--- src/rtl/filter_seq_pkg.sv ---
// Shared types and default sizes for the filter step-response sequencer.
package filter_seq_pkg;

    localparam int DEF_WIDTH = 18;
    localparam int DEF_CNT_W = 16;

    typedef enum logic [1:0] {
        ST_IDLE   = 2'd0,
        ST_SETTLE = 2'd1,
        ST_STEP   = 2'd2,
        ST_CHECK  = 2'd3
    } seq_state_t;

endpackage

--- src/rtl/seq_peak_track.sv ---
// Signed running maximum/minimum tracker; load overrides both with the current sample.
module seq_peak_track
    import filter_seq_pkg::*;
#(
    parameter int WIDTH = DEF_WIDTH
) (
    input  logic                    clk,
    input  logic                    rst,
    input  logic                    load,
    input  logic                    en,
    input  logic signed [WIDTH-1:0] sample,
    output logic signed [WIDTH-1:0] peak_max,
    output logic signed [WIDTH-1:0] peak_min
);

    logic signed [WIDTH-1:0] max_q, max_d;
    logic signed [WIDTH-1:0] min_q, min_d;

    always_comb begin
        max_d = max_q;
        min_d = min_q;
        if (load) begin
            max_d = sample;
            min_d = sample;
        end else if (en) begin
            if (sample > max_q) max_d = sample;
            if (sample < min_q) min_d = sample;
        end
    end

    always_ff @(posedge clk or negedge rst) begin
        if (!rst) begin
            max_q <= '0;
            min_q <= '0;
        end else begin
            max_q <= max_d;
            min_q <= min_d;
        end
    end

    assign peak_max = max_q;
    assign peak_min = min_q;

endmodule

--- src/rtl/filter_step_seq.sv ---
// Step-response sequencer: holds the filter input at zero, applies a step, then
// checks the final output against a target window and reports the output peaks.
module filter_step_seq
    import filter_seq_pkg::*;
#(
    parameter int                      WIDTH    = DEF_WIDTH,
    parameter int                      CNT_W    = DEF_CNT_W,
    parameter logic signed [WIDTH-1:0] STEP_VAL = 18'sd1024
) (
    input  logic                    clk,
    input  logic                    rst,
    input  logic                    start,
    input  logic [CNT_W-1:0]        settle_cycles,
    input  logic [CNT_W-1:0]        run_cycles,
    input  logic signed [WIDTH-1:0] target,
    input  logic [WIDTH-1:0]        tol,
    input  logic signed [WIDTH-1:0] v_out,
    output logic signed [WIDTH-1:0] v_in,
    output logic                    busy,
    output logic                    done,
    output logic                    pass,
    output logic signed [WIDTH-1:0] v_max,
    output logic signed [WIDTH-1:0] v_min
);

    localparam logic [CNT_W-1:0] CNT_ONE = {{(CNT_W-1){1'b0}}, 1'b1};

    seq_state_t state_q, state_d;
    logic [CNT_W-1:0]        cnt_q, cnt_d;
    logic [CNT_W-1:0]        settle_q, settle_d;
    logic [CNT_W-1:0]        run_q, run_d;
    logic signed [WIDTH-1:0] target_q, target_d;
    logic [WIDTH-1:0]        tol_q, tol_d;
    logic                    pass_q, pass_d;

    logic                    settle_last;
    logic                    step_last;
    logic signed [WIDTH:0]   diff;
    logic [WIDTH:0]          abs_diff;
    logic                    pass_now;
    logic                    peak_load;
    logic                    peak_en;

    // A zero count still spends one cycle in the phase; comparing against
    // latched-1 means the counter stops short of the terminal value and never wraps.
    assign settle_last = (settle_q == '0) || (cnt_q == settle_q - CNT_ONE);
    assign step_last   = (run_q == '0)    || (cnt_q == run_q - CNT_ONE);

    always_comb begin
        diff     = $signed({v_out[WIDTH-1], v_out}) - $signed({target_q[WIDTH-1], target_q});
        abs_diff = diff[WIDTH] ? $unsigned(-diff) : $unsigned(diff);
        pass_now = (abs_diff <= {1'b0, tol_q});
    end

    always_comb begin
        state_d  = state_q;
        cnt_d    = cnt_q;
        settle_d = settle_q;
        run_d    = run_q;
        target_d = target_q;
        tol_d    = tol_q;
        pass_d   = pass_q;
        case (state_q)
            ST_IDLE: begin
                if (start) begin
                    settle_d = settle_cycles;
                    run_d    = run_cycles;
                    target_d = target;
                    tol_d    = tol;
                    cnt_d    = '0;
                    state_d  = ST_SETTLE;
                end
            end
            ST_SETTLE: begin
                if (settle_last) begin
                    cnt_d   = '0;
                    state_d = ST_STEP;
                end else begin
                    cnt_d = cnt_q + CNT_ONE;
                end
            end
            ST_STEP: begin
                if (step_last) begin
                    cnt_d   = '0;
                    state_d = ST_CHECK;
                end else begin
                    cnt_d = cnt_q + CNT_ONE;
                end
            end
            ST_CHECK: begin
                pass_d  = pass_now;
                cnt_d   = '0;
                state_d = ST_IDLE;
            end
            default: begin
                cnt_d   = '0;
                state_d = ST_IDLE;
            end
        endcase
    end

    always_ff @(posedge clk or negedge rst) begin
        if (!rst) begin
            state_q  <= ST_IDLE;
            cnt_q    <= '0;
            settle_q <= '0;
            run_q    <= '0;
            target_q <= '0;
            tol_q    <= '0;
            pass_q   <= 1'b0;
        end else begin
            state_q  <= state_d;
            cnt_q    <= cnt_d;
            settle_q <= settle_d;
            run_q    <= run_d;
            target_q <= target_d;
            tol_q    <= tol_d;
            pass_q   <= pass_d;
        end
    end

    assign peak_load = (state_q == ST_STEP) && (cnt_q == '0);
    assign peak_en   = (state_q == ST_STEP);

    seq_peak_track #(
        .WIDTH (WIDTH)
    ) u_peak (
        .clk      (clk),
        .rst      (rst),
        .load     (peak_load),
        .en       (peak_en),
        .sample   (v_out),
        .peak_max (v_max),
        .peak_min (v_min)
    );

    // Pass is shown live during the check cycle so it is valid alongside done.
    always_comb begin
        v_in = ((state_q == ST_STEP) || (state_q == ST_CHECK)) ? STEP_VAL : '0;
        busy = (state_q != ST_IDLE);
        done = (state_q == ST_CHECK);
        pass = (state_q == ST_CHECK) ? pass_now : pass_q;
    end

endmodule
--- config.mk ---
export PLATFORM = asap7
export DESIGN_NAME = filter_step_seq
export DESIGN_NICKNAME = d
export VERILOG_FILES = /design/src/rtl/filter_seq_pkg.sv /design/src/rtl/seq_peak_track.sv /design/src/rtl/filter_step_seq.sv
export SDC_FILE = /design/constraint.sdc
export NUM_CORES = 1
export LEC_CHECK = 0
export BUFFER_PORTS_ARGS = -buffer_cell BUFx2_ASAP7_75t_R
export CAP_MARGIN = 20
export CORE_UTILIZATION = 35
export CORNER = BC
export CTS_CLUSTER_DIAMETER = 40
export DETAILED_ROUTE_END_ITERATION = 6
export MAX_ROUTING_LAYER = M5
export SLEW_MARGIN = 40
export SYNTH_ARGS = -nofsm -noshare
export SYNTH_HDL_FRONTEND = slang
export SYNTH_SLANG_ARGS = --single-unit
--- constraint.sdc ---
# times in ps, capacitances in fF
create_clock -name clk -period 440 [get_ports clk]
set_clock_uncertainty 15 [all_clocks]
set_input_delay 0 -clock clk [delete_from_list [all_inputs] [get_ports clk]]
set_output_delay 0 -clock clk [all_outputs]
set_load 0.5 [all_outputs]
## Word-level counts from Yosys, hierarchy flattened

Index checks and enable logic that the tools add are counted.

- Input bits: 89
- Word-level logic and storage cells: 58
- Output and inout port bits: 57
- Bits in registers: 123

- Reduce and logical (&&, ||, !) cells: 16
- Equality and inequality tests: 8
- $add $sub $neg: 5
- Muxes and demuxes: 17
- $lt $le $gt $ge: 3

Operator list:

| operator | number |
|---|---|
| 18-bit 2-to-1 mux | 6 |
| 16-bit case mux with 4 select lines | 1 |
| 16-bit zero test | 3 |
| 16-bit 2-to-1 mux | 3 |
| 16-bit equality test | 2 |
| 16-bit by 1-bit subtractor with 16-bit output, second input constant | 2 |
| 19-bit by 18-bit <= comparator with 1-bit output | 1 |
| 19-bit 2-to-1 mux | 1 |
| 19-bit negation | 1 |
| 18-bit by 18-bit subtractor with 19-bit output | 1 |
| 18-bit > comparator | 1 |
| 18-bit less-than comparator | 1 |
| 16-bit by 1-bit adder with 16-bit output, second input constant | 1 |
| 11-bit 2-to-1 mux | 1 |
| 2-bit case mux with 4 select lines | 1 |
| 2-bit nonzero test | 4 |
| 2-bit 2-to-1 mux | 3 |
| 2-bit != test, second input constant | 3 |
| 2-bit AND reduction | 3 |
| 2-bit equality test, second input constant | 2 |
| 1-bit logical OR | 3 |
| 3-bit AND reduction | 1 |
| 2-bit by 1-bit equality test with 1-bit output, second input constant | 1 |
| 2-bit zero test | 1 |
| 2 further kinds | 2 |

## Longest topological paths before layout

Gate-level depths: netlist of the first run.

- Depth after elaboration: 5
- Depth in mapped cells: 21
- Gate-level depth less buffers: 20

## Cells and area by module

From an unflattened synthesis of the first run, not the netlist that was laid out.

- Cells, all modules: 1219
- Area total of the unflattened synthesis: 157.172 um^2

Modules (own cells, without submodules):

| module | sequential area each (um^2) | area an instance (um^2) | cells an instance | times used |
|---|---|---|---|---|
| filter_step_seq | 32.980 | 104.684 | 791 | 1 |
| seq_peak_track | 13.647 | 52.488 | 428 | 1 |

## Worst setup path after synthesis of the first run

OpenSTA, ideal clock, no wires.

- Kind: register to register
- From: reg target_q[1]
- To: reg pass_q
- Period minus slack after synthesis: 490.1 ps
- Library setup time: 6.0 ps
- Path buffers: 0
- Slack: -50.1 ps
- Data arrival time: 469.1 ps
- Cell stages (with the launch flop): 21
- Data required time: 419.0 ps
- Path through: DFFASRHQNx1 > OA211x2 > OR3x2 > AO211x2 > AO21x1 > MAJx2 > MAJx2 > MAJx2 > MAJx2 > INVx1 > FAx1 > AO21x1 > XOR2x2 > XOR2x2 > OA21x2 > AND5x1 > OA21x2 > OA21x2 > OA21x2 > OAI21x1 > AO221x2

- Longest elaborated chain between the ends: 5

RTL lines:

| item | line | source |
|---|---|---|
| start, declared | filter_step_seq.sv:32 | `logic signed [WIDTH-1:0] target_q, target_d;` |
| start signal, assigned | filter_step_seq.sv:116 | `target_q <= target_d;` |
| 18-bit by 18-bit subtractor with 19-bit output * | filter_step_seq.sv:50 | `diff = $signed({v_out[WIDTH-1], v_out}) - $signed({target_q[WIDTH-1], target_q});` |
| 19-bit negation | filter_step_seq.sv:51 | `abs_diff = diff[WIDTH] ? $unsigned(-diff) : $unsigned(diff);` |
| 19-bit 2-to-1 mux * | filter_step_seq.sv:51 |  |
| 19-bit by 18-bit <= comparator with 1-bit output * | filter_step_seq.sv:52 | `pass_now = (abs_diff <= {1'b0, tol_q});` |
| 1-bit 2-to-1 mux * | -- |  |
| via pass | filter_step_seq.sv:21 | `output logic pass,` |
| end signal, assigned | filter_step_seq.sv:118 | `pass_q <= pass_d;` |
| end, declared | filter_step_seq.sv:34 | `logic pass_q, pass_d;` |

The timed path passes the listed nets; every way through them passes the cells marked *.
A chain may end at the register's enable or synchronous reset.

## Worst setup path after layout of the first run

- From: reg target_q[2]
- To: out pass

- Longest elaborated chain between the ends: 5

RTL lines:

| item | line |
|---|---|
| 18-bit by 18-bit subtractor with 19-bit output * | filter_step_seq.sv:50 |
| 19-bit negation | filter_step_seq.sv:51 |
| 19-bit 2-to-1 mux * | filter_step_seq.sv:51 |
| 19-bit by 18-bit <= comparator with 1-bit output * | filter_step_seq.sv:52 |
| 1-bit 2-to-1 mux * | -- |
| end, declared | filter_step_seq.sv:21 |

Mark *: on every way between the ends. The rest lies on a longest branch, timed or not.

==> results of run 1 <==
layer usage:
metal,vias up,routed length (um)
M7,-,0
M6,0,0
M5,0,99
M4,102,293
M3,632,1720
M2,6651,1420
M1,4844,-
logic make-up after synthesis:
kind of cell             after synthesis
buffers and inverters                146
other                                  2
adder cells (fa/ha/maj)               23
flip-flops                           123
AO/OA/AOI/OAI                        281
XOR/XNOR                             109
AND/OR/NAND/NOR                      302
synth_stat cells (all sizes together), types with 9 or more instances:
library cell	instances
DFFASRHQN	123
OA21	27
OR3	20
OA211	16
AND5	16
INV	73
BUF	73
AO21	152
MAJ	21
OR2	24
AND3	29
OAI21	24
XNOR2	59
AND2	34
AO22	10
AOI21	9
AO221	9
XOR2	50
NOR2	118
NAND2	26
AO32	9
AND4	21
per-stage QoR:
stage               instances  worst slack (ps)
detailed placement       1406             -52.1
CTS                      1726              -118
floorplan                1124             -43.0
global placement         1406             -51.1
global route             1952              -124
finish                   1952              -108
critical path, delay by kind of cell, from the launching register on:
| kind | cells | cell delay, ps |
|---|---|---|
| fa+ha+maj | 5 | 98 |
| flops | 1 | 51 |
| xor+xnor | 2 | 50 |
| compound gates | 10 | 180 |
| simple gates | 2 | 49 |
| buf+inv | 3 | 40 |
worst paths after layout:
kind                                              endpoint  slack [ps]  cells after the start
setup / recovery                                      pass        -108                     22
hold / removal             u_peak.peak_min[16]$_DFFE_PN0P_           3                      6
setup reg to reg                          pass_q$_DFF_PN0_         -38                     21
hold reg to reg                           pass_q$_DFF_PN0_          39                      2
max in group asynchronous             tol_q[3]$_DFFE_PN0P_         322                     10
min in group asynchronous            run_q[13]$_DFFE_PN0P_           5                      8
cell type report:
class                           count  share of cell area (%)
Clock inverter                      6                   0.284
Clock buffer                       25                    2.48
Inverter                           73                    1.61
Tie cell                          140                    3.06
Multi-Input combinational cell    715                    39.7
Tap cell                          144                    2.10
Timing Repair Buffer              726                    27.5
Sequential cell                   123                    23.3
what timing repair did:
item,4_1_cts,5_1_grt
hold endpoints to repair,191,88
setup endpoints to repair,2,2
setup buffers,1,1
pin swaps,12,4
hold buffers,288,223
gates resized for setup,3,1
state kept, by name, summed over array words and instances (netlist names), 2 cells and up:
name	count
target_q	18
tol_q	18
u_peak.peak_max	18
u_peak.peak_min	18
cnt_q	16
run_q	16
settle_q	16
state_q	2
layout by cell type, fill, tap and decap left out, drive strengths merged, types with 21 or more instances in the layout:
cell and instances:
AND4 21, XNOR2 59, TIEHI 123, AND3 29, XOR2 50, AO21 152
NAND2 26, BUF 751, INV 79, NOR2 118, DFFASRHQN 123, OR2 24
OAI21 24, MAJ 21, AND2 34, OA21 27
power breakdown:
group,internal [mW],total [mW],switching (mW)
Clock,0.323,0.516,0.193
Combinational,0.149,0.249,0.100
Sequential,0.343,0.347,0.00416
==> results.md, run 1 <==
- Entering global routing, the biggest net connects roughly 60 pins.
- The post-route fraction of the period consumed by the critical path is 125%.
- The share of post-route cells with drive strength above 1 is 56.0%.
- The biggest cell delay along the critical path is 51 ps.
- Global routing used 11.3% of the available tracks.
- Based on the critical path, the design can be clocked at up to 1820 MHz.
- The most used routing layer in global routing is M2.
- Using the TritonRoute via totals, the vias-per-cell ratio works out to between 6 and 7.
- No sink is reached through more buffers than the 2 on the longest clock path.
- The main combinational cell family by area after synthesis is compound AO/OA/AOI/OAI gates.
- On the critical path, the stage with the largest delay is an instance of DFFASRHQNx1_ASAP7_75t_R.
- The detailed placement HPWL is approximately 2300 um.
- Fill cells in the final layout number 1953.
- Summing the areas of all and, or, nand and nor instances in the mapped netlist gives roughly a fifth of the synthesized area.
- For the worst-skew pair, the clock arrives at the later sink with an insertion delay of around 64 ps.
- The horizontal die dimension is 21.6 um.
- The buffer cell driving the clock tree root is BUFx4_ASAP7_75t_R.
- The power density of the placed cells is 5560 nW/um^2.
- The startpoint of the lowest-slack register-to-register path is target_q[2]$_DFFE_PN0P_.
- After synthesis, flip-flops and latches occupy 34.6% of the total area.
- The critical path is of the reg -> out type.
- The worst setup path startpoint is target_q[2]$_DFFE_PN0P_.
- At the end of routability-driven placement, the weighted congestion stood at between 0.6 and 0.7.
- The detail route stage leaves a number of antenna-violating nets equal to 0.
- The overall routed net length is 3530 um.
- The synthesized netlist devotes 22.2% of its cell area to compound gates.
- The die is 21.6 um tall.
- The residual DRC count is 0.
- 0 antenna diodes ended up in the layout.
- The top cell type by total area after synthesis is DFFASRHQNx1_ASAP7_75t_R.
- The synthesized netlist devotes 2.35% of its cell area to adder and majority cells.
- The path class of the lowest-slack min-delay path is in -> reg.
- The startpoint identified for the worst hold timing path is v_out[16].
- The time the worst path needs with I/O delays and setup is between 500 and 600 ps.
- The final number of max-transition violations was 0.
- Compared with the post-synthesis result, the final layout area differs by 48.5%.
- In the global route stage, M4 resource usage came out at 2.31%.
- The CTS tree is built.
- The share of the core filled with cells is 52.7%.
- The initial detailed-routing violation count is 252.
- The count of final setup violators is 2.
- For this run, global-route usage on M2 was measured as 20.9%.
- In the final layout, flip-flops and latches occupy 46.6 sq um.
- Setup repair after global routing could not meet its margin everywhere.
- Hold is met by 3.15 ps.
- The dominant register cell in the synthesized netlist is DFFASRHQNx1_ASAP7_75t_R.
- In this run the number of H-tree levels came out at 4.
- The number of distinct standard cells referenced by the synthesized netlist is 50.
- At the pin with the least slew margin, the transition time is roughly 150 ps.
- After routing the design area is 200 sq um.
- In this run the standard cell core region covers 380 sq um.
- After synthesis the netlist holds a flip-flop and latch count of 123.
- The CTS buffer count is 17.
- In the global route stage, M3 resource usage came out at 17.1%.
- Setup total negative slack on the finished layout was measured at -146 ps.
- The floorplan has 72 rows.
- The worst setup path is captured at an output port.
- The post-synthesis share of cell area spent on xor and xnor gates is a little over an eighth.
- In this run the mean area of a mapped cell was 0.137 sq um.
- The signal on the critical path passes through OA211x2 -> OR3x2 -> AO211x2 -> AO21x1 -> MAJx2 -> MAJx2 -> MAJx2 -> MAJx2 -> INVx2 -> FAx1 -> BUFx6f -> AO21x1 -> XOR2x2 -> XOR2x2 -> OA21x2 -> AND5x2 -> OA21x2 -> OA21x2 -> OA21x2 -> OAI21x1 -> AO221x2 -> BUFx3.
- For this run the aggregate overflow at the end of global routing stands at 0.
- The count of clock tree sinks is 123.
- The hold violation total from the final report is 0.
- For the worst setup path, the data required time is 425 ps.
- The die covers 468 sq um.
- In the final design database the tool counted approximately 1900 nets.
- The leakage power is roughly 130 nW.
- After detailed placement, the total cell area comes to 156 sq um.
- For this run, asynchronously set or reset flops after synthesis account for 100%.
- The worst setup path is launched from a register.
- The portion of synthesized cell area occupied by the leading cell type is 34.6%.
- The average routed wire per standard cell is 1.81 um.
- Measured against its own limit, the worst slew margin works out to 53.9%.
- Across the VDD grid, the largest voltage drop is 2780 uV.
- The number of standard cells after synthesis is around 990.
- The starting density of the core is 35.5%.
- After synthesis, the cell types taking the most area are DFFASRHQNx1_ASAP7_75t_R, AO21x1_ASAP7_75t_R, NOR2x1_ASAP7_75t_R.
- Data on the critical path arrives at its endpoint at about 530 ps.
- During I/O placement, the number of pins put on the boundary was 146.
- The run finished, with violations left.
- The final reports fail on negative setup slack.
- For this run, the number of Yosys warnings is 1.
- The first-pass iteration count of the detailed router is 4.
- The power after layout is 1.11 mW.
- The maximum net fanout on the critical path is 6.
- Summing all multi-input logic gate instances after layout gives between 70 and 80 sq um.
- The vias after detailed routing is between 10000 and 15000.
- The clock slew seen by the registers of the worst setup and hold paths is 13 ps.
- The number of max-capacitance violations reported is 0.
- The total standard cell area after synthesis is 135 sq um.
- The post-route worst setup slack is -108 ps.
- The via count of the first global-routing pass came to 10500.
- The first global-routing pass estimated 5190 um of wire.
- The count of port buffers added during placement is 128.
Power figures use the tool's default switching activity.
==> run 2: changes to the inputs <==
BUFFER_PORTS_ARGS = not set   (was -buffer_cell BUFx2_ASAP7_75t_R)
DONT_BUFFER_PORTS = 1   (was not set)
SKIP_LAST_GASP = 1   (was not set)
==> run 2 against run 1 <==
Compared with the run above: the flow finishes with violations (negative hold slack, negative setup slack); wire length grew 1.8%; via count shrank 2.4%; global-route usage is essentially flat; final area shrank 3.7%; sequential cell count is the same; critical path depth shrank 1; critical endpoint unchanged.
==> results.md, run 2 (synthesis gave the netlist of run 1 again) <==
- Summed over all nets, the half-perimeter wirelength after detailed placement is 2210 um.
- The overall routed net length is 3590 um.
- The residual DRC count is 0.
- The final reports fail on negative hold slack, negative setup slack.
- The vias after detailed routing is 11900.
- The worst path in the final design needs a cycle of 541 ps, including I/O delays and setup.
- In this run, CTS created clock tree buffers numbering 17.
- The transition at the pin with the smallest max-transition slack is 181 ps.
- The final critical path takes up 123% of the cycle.
- For the worst setup path, the data arrival time is 526 ps.
- For this configuration, the core starts out at a cell density of 35.5%.
- Clock-pin slew was measured on the worst setup and hold paths at 12 ps.
- Traced cell by cell, the critical path runs through OA211x2 -> OR3x2 -> AO211x2 -> AO21x1 -> MAJx2 -> MAJx2 -> MAJx2 -> MAJx2 -> INVx2 -> FAx1 -> BUFx6f -> AO21x1 -> XOR2x2 -> XOR2x2 -> OA21x2 -> AND5x2 -> OA21x2 -> OA21x2 -> OA21x2 -> OAI21x1 -> AO221x2.
- The antenna diode count is 0.
- The die boundary height is 21.6 um.
- Input and output buffers added on the ports amount to 0.
- The share of the core filled with cells is 50.7%.
- The number of nets with antenna violations after routing is 0.
- The hold violation total from the final report is approximately 70.
- The worst setup path is launched from a register.
- In the layout the commonest cells are BUFx2_ASAP7_75t_R, AO21x1_ASAP7_75t_R, DFFASRHQNx1_ASAP7_75t_R, TIEHIx1_ASAP7_75t_R, NOR2x1_ASAP7_75t_R.
- The worst endpoint required time is 425 ps.
- After detailed routing, the number of vias per cell comes to 6.41.
- The power density of the placed cells is 5300 nW/um^2.
- The first-pass iteration count of the detailed router is 4.
- The highest attainable clock frequency is 1850 MHz.
- The die is 21.6 um wide.
- The aggregate negative setup slack is -144 ps.
- The CTS tree is built.
- After detailed routing, the M3 layer carries 1700 um of wire.
- Setup repair after global routing could not meet its margin everywhere.
- The worst setup path is of the reg -> out kind.
- The count of boundary I/O pins is 146.
- The via count of the first global-routing pass is between 9000 and 10000.
- In the global route stage, overall resource usage came out at 11.3%.
- The clock latency on the worst-skew pair is between 60 and 70 ps.
- The wire length of the first global-routing pass is 5020 um.
- The congestion estimate from routability-driven global placement came to approximately 0.6.
- Before CTS, the worst setup slack after placement is -47.9 ps.
- The maximum vdd drop is between 2000 and 2500 uV.
- In the final design database the tool counted 1798 nets.
- The die area is 468 sq um.
- The number of buffers on the longest clock path is 2.
- The initialized floorplan defines 72 standard-cell rows.
- The count of clock tree sinks is 123.
- The detailed router put a total of approximately 1400 um of wire on M2.
- Detailed routing placed a total of roughly 330 um of wire on M4.
- Max-cap violations in this run came to 0.
- The initial detailed-routing violation count is 204.
- In this run the tightest slew margin relative to its limit is 43.5%.
- The pin count of the biggest net entering global routing is between 100 and 150.
- Dividing the detail-routed wire length by the instance count gives 1.93 um.
- Along the worst path, the maximum fanout reaches 5.
- The run finished, with violations left.
- The library cell used most frequently in the layout, excluding fill and tap cells, is BUFx2_ASAP7_75t_R.
- The share of post-route cells with drive strength above 1 is 53.8%.
- On the final layout, the worst hold slack is -8.38 ps.
- After layout, the design draws a total of between 1 and 1.5 mW.
- The buffer cell driving the clock tree root is BUFx4_ASAP7_75t_R.
- The biggest cell delay along the critical path is 51 ps.
- The worst setup path is captured at an output port.
- The placeable core region is 380 sq um.
- The path class of the tightest hold or removal check is in -> reg.
- The slowest stage of the critical path belongs to the cell DFFASRHQNx1_ASAP7_75t_R.
- Summed over all layers, the global routing overflow is 0.
- Setup violations remaining at the end of the flow were counted as 2.
- The count of H-tree levels built during CTS is 4.
- The leakage power is 134 nW.
- From synthesis to final layout, the design area changed by 43.0%.
- The final number of max-transition violations is 0.
- The post-route worst setup slack is -101 ps.
[run 2: cell count changes in the layout (fill, tap and decap cells not counted)]
cell,before,now
AO22x1_ASAP7_75t_R,10,9
AO22x2_ASAP7_75t_R,0,1
BUFx12_ASAP7_75t_R,6,2
BUFx2_ASAP7_75t_R,638,573
BUFx3_ASAP7_75t_R,81,61
BUFx6f_ASAP7_75t_R,6,3
BUFx8_ASAP7_75t_R,2,4
INVx3_ASAP7_75t_R,1,3
INVx4_ASAP7_75t_R,1,3
INVx5_ASAP7_75t_R,4,2
[run 2: where the power goes]
group | leakage, nW | total, mW | switching [mW] | internal, mW
logic | 114 | 0.195 | 0.0800 | 0.115
registers | 15.3 | 0.347 | 0.00420 | 0.343
clock network | 4.60 | 0.478 | 0.193 | 0.286
[run 2: cell type report]
class / count / area, sq um
inverter: 73 / 3.22
multi-input combinational: 715 / 79.4
tie: 140 / 6.12
tap: 144 / 4.20
sequential: 123 / 46.6
fill: 1942 / 187
clock buffer: 24 / 4.40
clock inverter: 8 / 0.685
timing repair buffer: 637 / 48.0
[run 2: layer usage]
| metal | GRT usage (%) | part of all wire [%] | vias to the layer above |
|---|---|---|---|
| M7 | - | 0 | - |
| M6 | - | 0 | 0 |
| M5 | 2.58 | 3.4 | 0 |
| M4 | 3.13 | 9.2 | 121 |
| M3 | 15.9 | 47 | 608 |
| M2 | 21.0 | 40 | 6543 |
| M1 | - | - | 4668 |
[run 2: final timing paths]
kind,endpoint,cells past startpoint,slack (ps),from
max,pass,21,-101,target_q[2]$_DFFE_PN0P_
min,run_q[8]$_DFFE_PN0P_,7,-8,run_cycles[8]
max reg2reg,pass_q$_DFF_PN0_,21,-43,target_q[2]$_DFFE_PN0P_
min reg2reg,pass_q$_DFF_PN0_,2,42,pass_q$_DFF_PN0_
max in group asynchronous,run_q[1]$_DFFE_PN0P_,8,319,rst
min in group asynchronous,settle_q[0]$_DFFE_PN0P_,7,-2,rst
[run 2: metrics by stage]
stage / instance area [sq um] / cells
6_report: 193 / 1864
5_1_grt: 193 / 1864
4_1_cts: 169 / 1549
3_5_place_dp: 145 / 1254
3_3_place_gp: 145 / 1254
2_1_floorplan: 141 / 1124
[run 2: worst max-delay path, delay by kind of cell (launching register included)]
kind                     cells  cell delay [ps]
XOR/XNOR                     2               49
buffers and inverters        2               26
adder cells (fa/ha/maj)      5               99
flip-flops                   1               51
AO/OA/AOI/OAI               10              179
AND/OR/NAND/NOR              2               54
[run 2: timing repair]
action / CTS / global route
endpoints found under the setup margin: 2 / 2
hold buffers: 261 / 311
setup buffers: 2 / 3
pin swaps: 1 / 1
hold endpoints to repair: 245 / 119
==> run 3: changes to the inputs <==
CORE_UTILIZATION = 30   (was 35)
==> run 3 against run 2 <==
Compared with the run above: the flow still finishes with violations (negative hold slack, negative setup slack); combinational power hardly changed; sequential power hardly changed; via count is 0.85% lower; core utilization is 6.9 points lower; critical path type unchanged; largest cell class unchanged; non-clock buffer count is 18 higher.
==> results.md, run 3 (synthesis gave the netlist of run 1 again) <==
- The flow ran to the end, but the final reports show violations.
- The checks that failed: negative hold slack, negative setup slack.
- The average routed wire per standard cell is 1.88 um.
- The wire length of the first global-routing pass is 5150 um.
- The maximum vdd drop is 3220 uV.
- In this run the standard cell core region covers 446 sq um.
- CTS saw 123 sinks.
- In this run, placement finished with an instance count of about 1300.
- The detail-routed via count per cell is 6.25.
- The CTS tree is built.
- The count of H-tree levels built during CTS is 4.
- During placement, the flow inserted port buffers numbering 0.
- The all-layer global routing usage is 9.91%.
- The final number of max-transition violations is 0.
- In this run the remaining antenna-violating nets after routing total 0.
- The detailed placement HPWL is between 2000 and 2500 um.
- The residual DRC count is 0.
- Setup slack on the critical path of the routed design comes to -98.2 ps.
- The repair_antennas step left the layout with diodes totalling 0.
- The initial detailed-routing violation count is 207.
- The top cell family by delay on the critical path is compound AO/OA/AOI/OAI gates.
- The critical path goes through BUFx3 -> XOR2x2 -> AND3x1 -> AO32x1 -> AO21x1 -> MAJx2 -> MAJx2 -> MAJx2 -> MAJx2 -> INVx2 -> FAx1 -> AO21x1 -> XOR2x2 -> XOR2x2 -> OA21x2 -> AND5x2 -> OA21x2 -> OA21x2 -> OA21x2 -> OAI21x1 -> AO221x2.
- Entering global routing, the biggest net connects 89 pins.
- No sink is reached through more buffers than the 2 on the longest clock path.
- The via count of the first global-routing pass is approximately 9800.
- The remaining global-route overflow is 0.
- In the layout the commonest cells are BUFx2_ASAP7_75t_R, AO21x1_ASAP7_75t_R, DFFASRHQNx1_ASAP7_75t_R, TIEHIx1_ASAP7_75t_R, NOR2x1_ASAP7_75t_R.
- The M3 routing resource usage after global routing is 13.9%.
- In this run the static leakage power is 136 nW.
- Buffers inserted during clock tree synthesis total 17.
- Measured along the y axis, the die boundary spans 23.2 um.
- The number of standard-cell rows in the floorplan is 78.
- The horizontal die dimension is 23.2 um.
- Setup repair after global routing could not meet its margin everywhere.
- around 150 I/O pins were placed.
- The path class of the tightest hold or removal check is in -> reg.
- The first detailed-routing pass ran for 4 iterations.
- The share of post-route cells with drive strength above 1 is 54.3%.
- The arrival time at the worst endpoint is approximately 520 ps.
- OpenSTA, run right after detailed placement, puts the worst setup slack at -46.7 ps.
- The finished layout holds 1893 standard cells, fillers aside.
- In this design, the stage delay of the slowest critical-path cell is 50 ps.
- The worst pin sits at a relative slew slack of 57.0%.
- The worst endpoint required time is 425 ps.
- The number of buffers and inverters on the critical path is 2.
- The final route contains 11800 vias.
- Global routing consumed, on the M4 layer, around 3.2% of the routing resources.
- For the worst-skew pair, the clock arrives at the later sink with an insertion delay of 67 ps.
- The highest attainable clock frequency is 1860 MHz.
- Global routing consumed, on the M2 layer, 18.4% of the routing resources.
- The post-layout net count is 1816.
- The tool flagged a number of max-cap violations equal to 0.
- The library cell used most frequently in the layout, excluding fill and tap cells, is BUFx2_ASAP7_75t_R.
- The layout overhead on the synthesized area is 44.8%.
- The largest individual stage delay along the critical path comes from the cell DFFASRHQNx1_ASAP7_75t_R.
- The worst setup path is launched from a register.
- The aggregate negative setup slack is -139 ps.
- At the pin with the least slew margin, the transition time is 138 ps.
- The initial utilization of the core area, before any placement, comes to 30.2%.
- The time the worst path needs with I/O delays and setup is ~540 ps.
- The overall routed net length is roughly 3600 um.
- The maximum net fanout on the critical path is 5.
- The hold violation total from the final report is 63.
- Clock tree synthesis selected as its root buffer the cell BUFx4_ASAP7_75t_R.
- The critical path class is reg -> out.
- The endpoint kind of the worst setup timing path is an output port.
- The worst-case hold slack is -9.80 ps.
- Dividing the final minimum period by the clock period gives 122%.
- The most used routing layer in global routing is M2.
- The clock slew seen by the registers of the worst setup and hold paths is 13 ps.
- In this run the power density over the cells is 5200 nW/um^2.
- The share of the core filled with cells is 43.8%.
- The die covers 538 sq um.
- The congestion estimate from routability-driven global placement came to about 0.6.
- Setup violations remaining at the end of the flow were counted as 2.
run 3: cell type report:
cell class | instances | area (sq um)
Fill cell | 2234 | 251
Clock buffer | 22 | 4.20
Clock inverter | 9 | 0.758
Tie cell | 140 | 6.12
Inverter | 73 | 3.22
Multi-Input combinational cell | 715 | 79.6
Sequential cell | 123 | 46.6
Tap cell | 156 | 4.55
Timing Repair Buffer | 655 | 50.1
run 3: metal layers:
metal  vias up  routed length (um)  part of all wire [%]
M1        4699                   -                     -
M2        6515                1510                    43
M3         529                1660                    47
M4          96                 278                   7.8
M5           0                 101                   2.8
M6           0                   0                     0
M7           -                   0                     0
run 3: worst reg2reg max path: stages, from the launching register on:
cell and delay [ps]:
DFFASRHQNx1_ASAP7_75t_R 50, BUFx3_ASAP7_75t_R 20, XOR2x2_ASAP7_75t_R 20, AND3x1_ASAP7_75t_R 13, AO32x1_ASAP7_75t_R 22, AO21x1_ASAP7_75t_R 20
MAJx2_ASAP7_75t_R 22, MAJx2_ASAP7_75t_R 22, MAJx2_ASAP7_75t_R 21, MAJx2_ASAP7_75t_R 21, INVx2_ASAP7_75t_R 7, FAx1_ASAP7_75t_R 24
AO21x1_ASAP7_75t_R 24, XOR2x2_ASAP7_75t_R 26, XOR2x2_ASAP7_75t_R 24, OA21x2_ASAP7_75t_R 16, AND5x2_ASAP7_75t_R 29, OA21x2_ASAP7_75t_R 17
OA21x2_ASAP7_75t_R 15, OA21x2_ASAP7_75t_R 16, OAI21x1_ASAP7_75t_R 7, AO221x2_ASAP7_75t_R 25
run 3: where the power goes:
part           internal (mW)  switching, mW  total (mW)
combinational          0.117         0.0815       0.198
clock                  0.276          0.192       0.468
sequential             0.343        0.00423       0.347
total                  0.736          0.278        1.01
run 3: final timing paths:
path	start	end	slack [ps]	cells after the start
max in group asynchronous	rst	u_peak.peak_min[2]$_DFFE_PN0P_	312	9
max	target_q[10]$_DFFE_PN0P_	pass	-98	21
min	run_cycles[13]	run_q[13]$_DFFE_PN0P_	-10	7
min in group asynchronous	rst	cnt_q[9]$_DFFE_PN0P_	7	8
min reg2reg	pass_q$_DFF_PN0_	pass_q$_DFF_PN0_	41	2
max reg2reg	target_q[10]$_DFFE_PN0P_	pass_q$_DFF_PN0_	-41	21
run 3: metrics by stage:
step / area, sq um / total power, mW
2_1_floorplan: 141 / 0.464
3_3_place_gp: 145 / 0.462
3_5_place_dp: 145 / 0.463
4_1_cts: 171 / 0.984
5_1_grt: 195 / 1.05
6_report: 195 / 1.01
run 3: repair_timing:
action | in CTS | in global routing
cloned | 0 | 0
setup buffers | 8 | 4
setup endpoints to repair | 2 | 2
hold buffers | 263 | 316
pin swaps | 12 | 4
hold endpoints to repair | 245 | 104
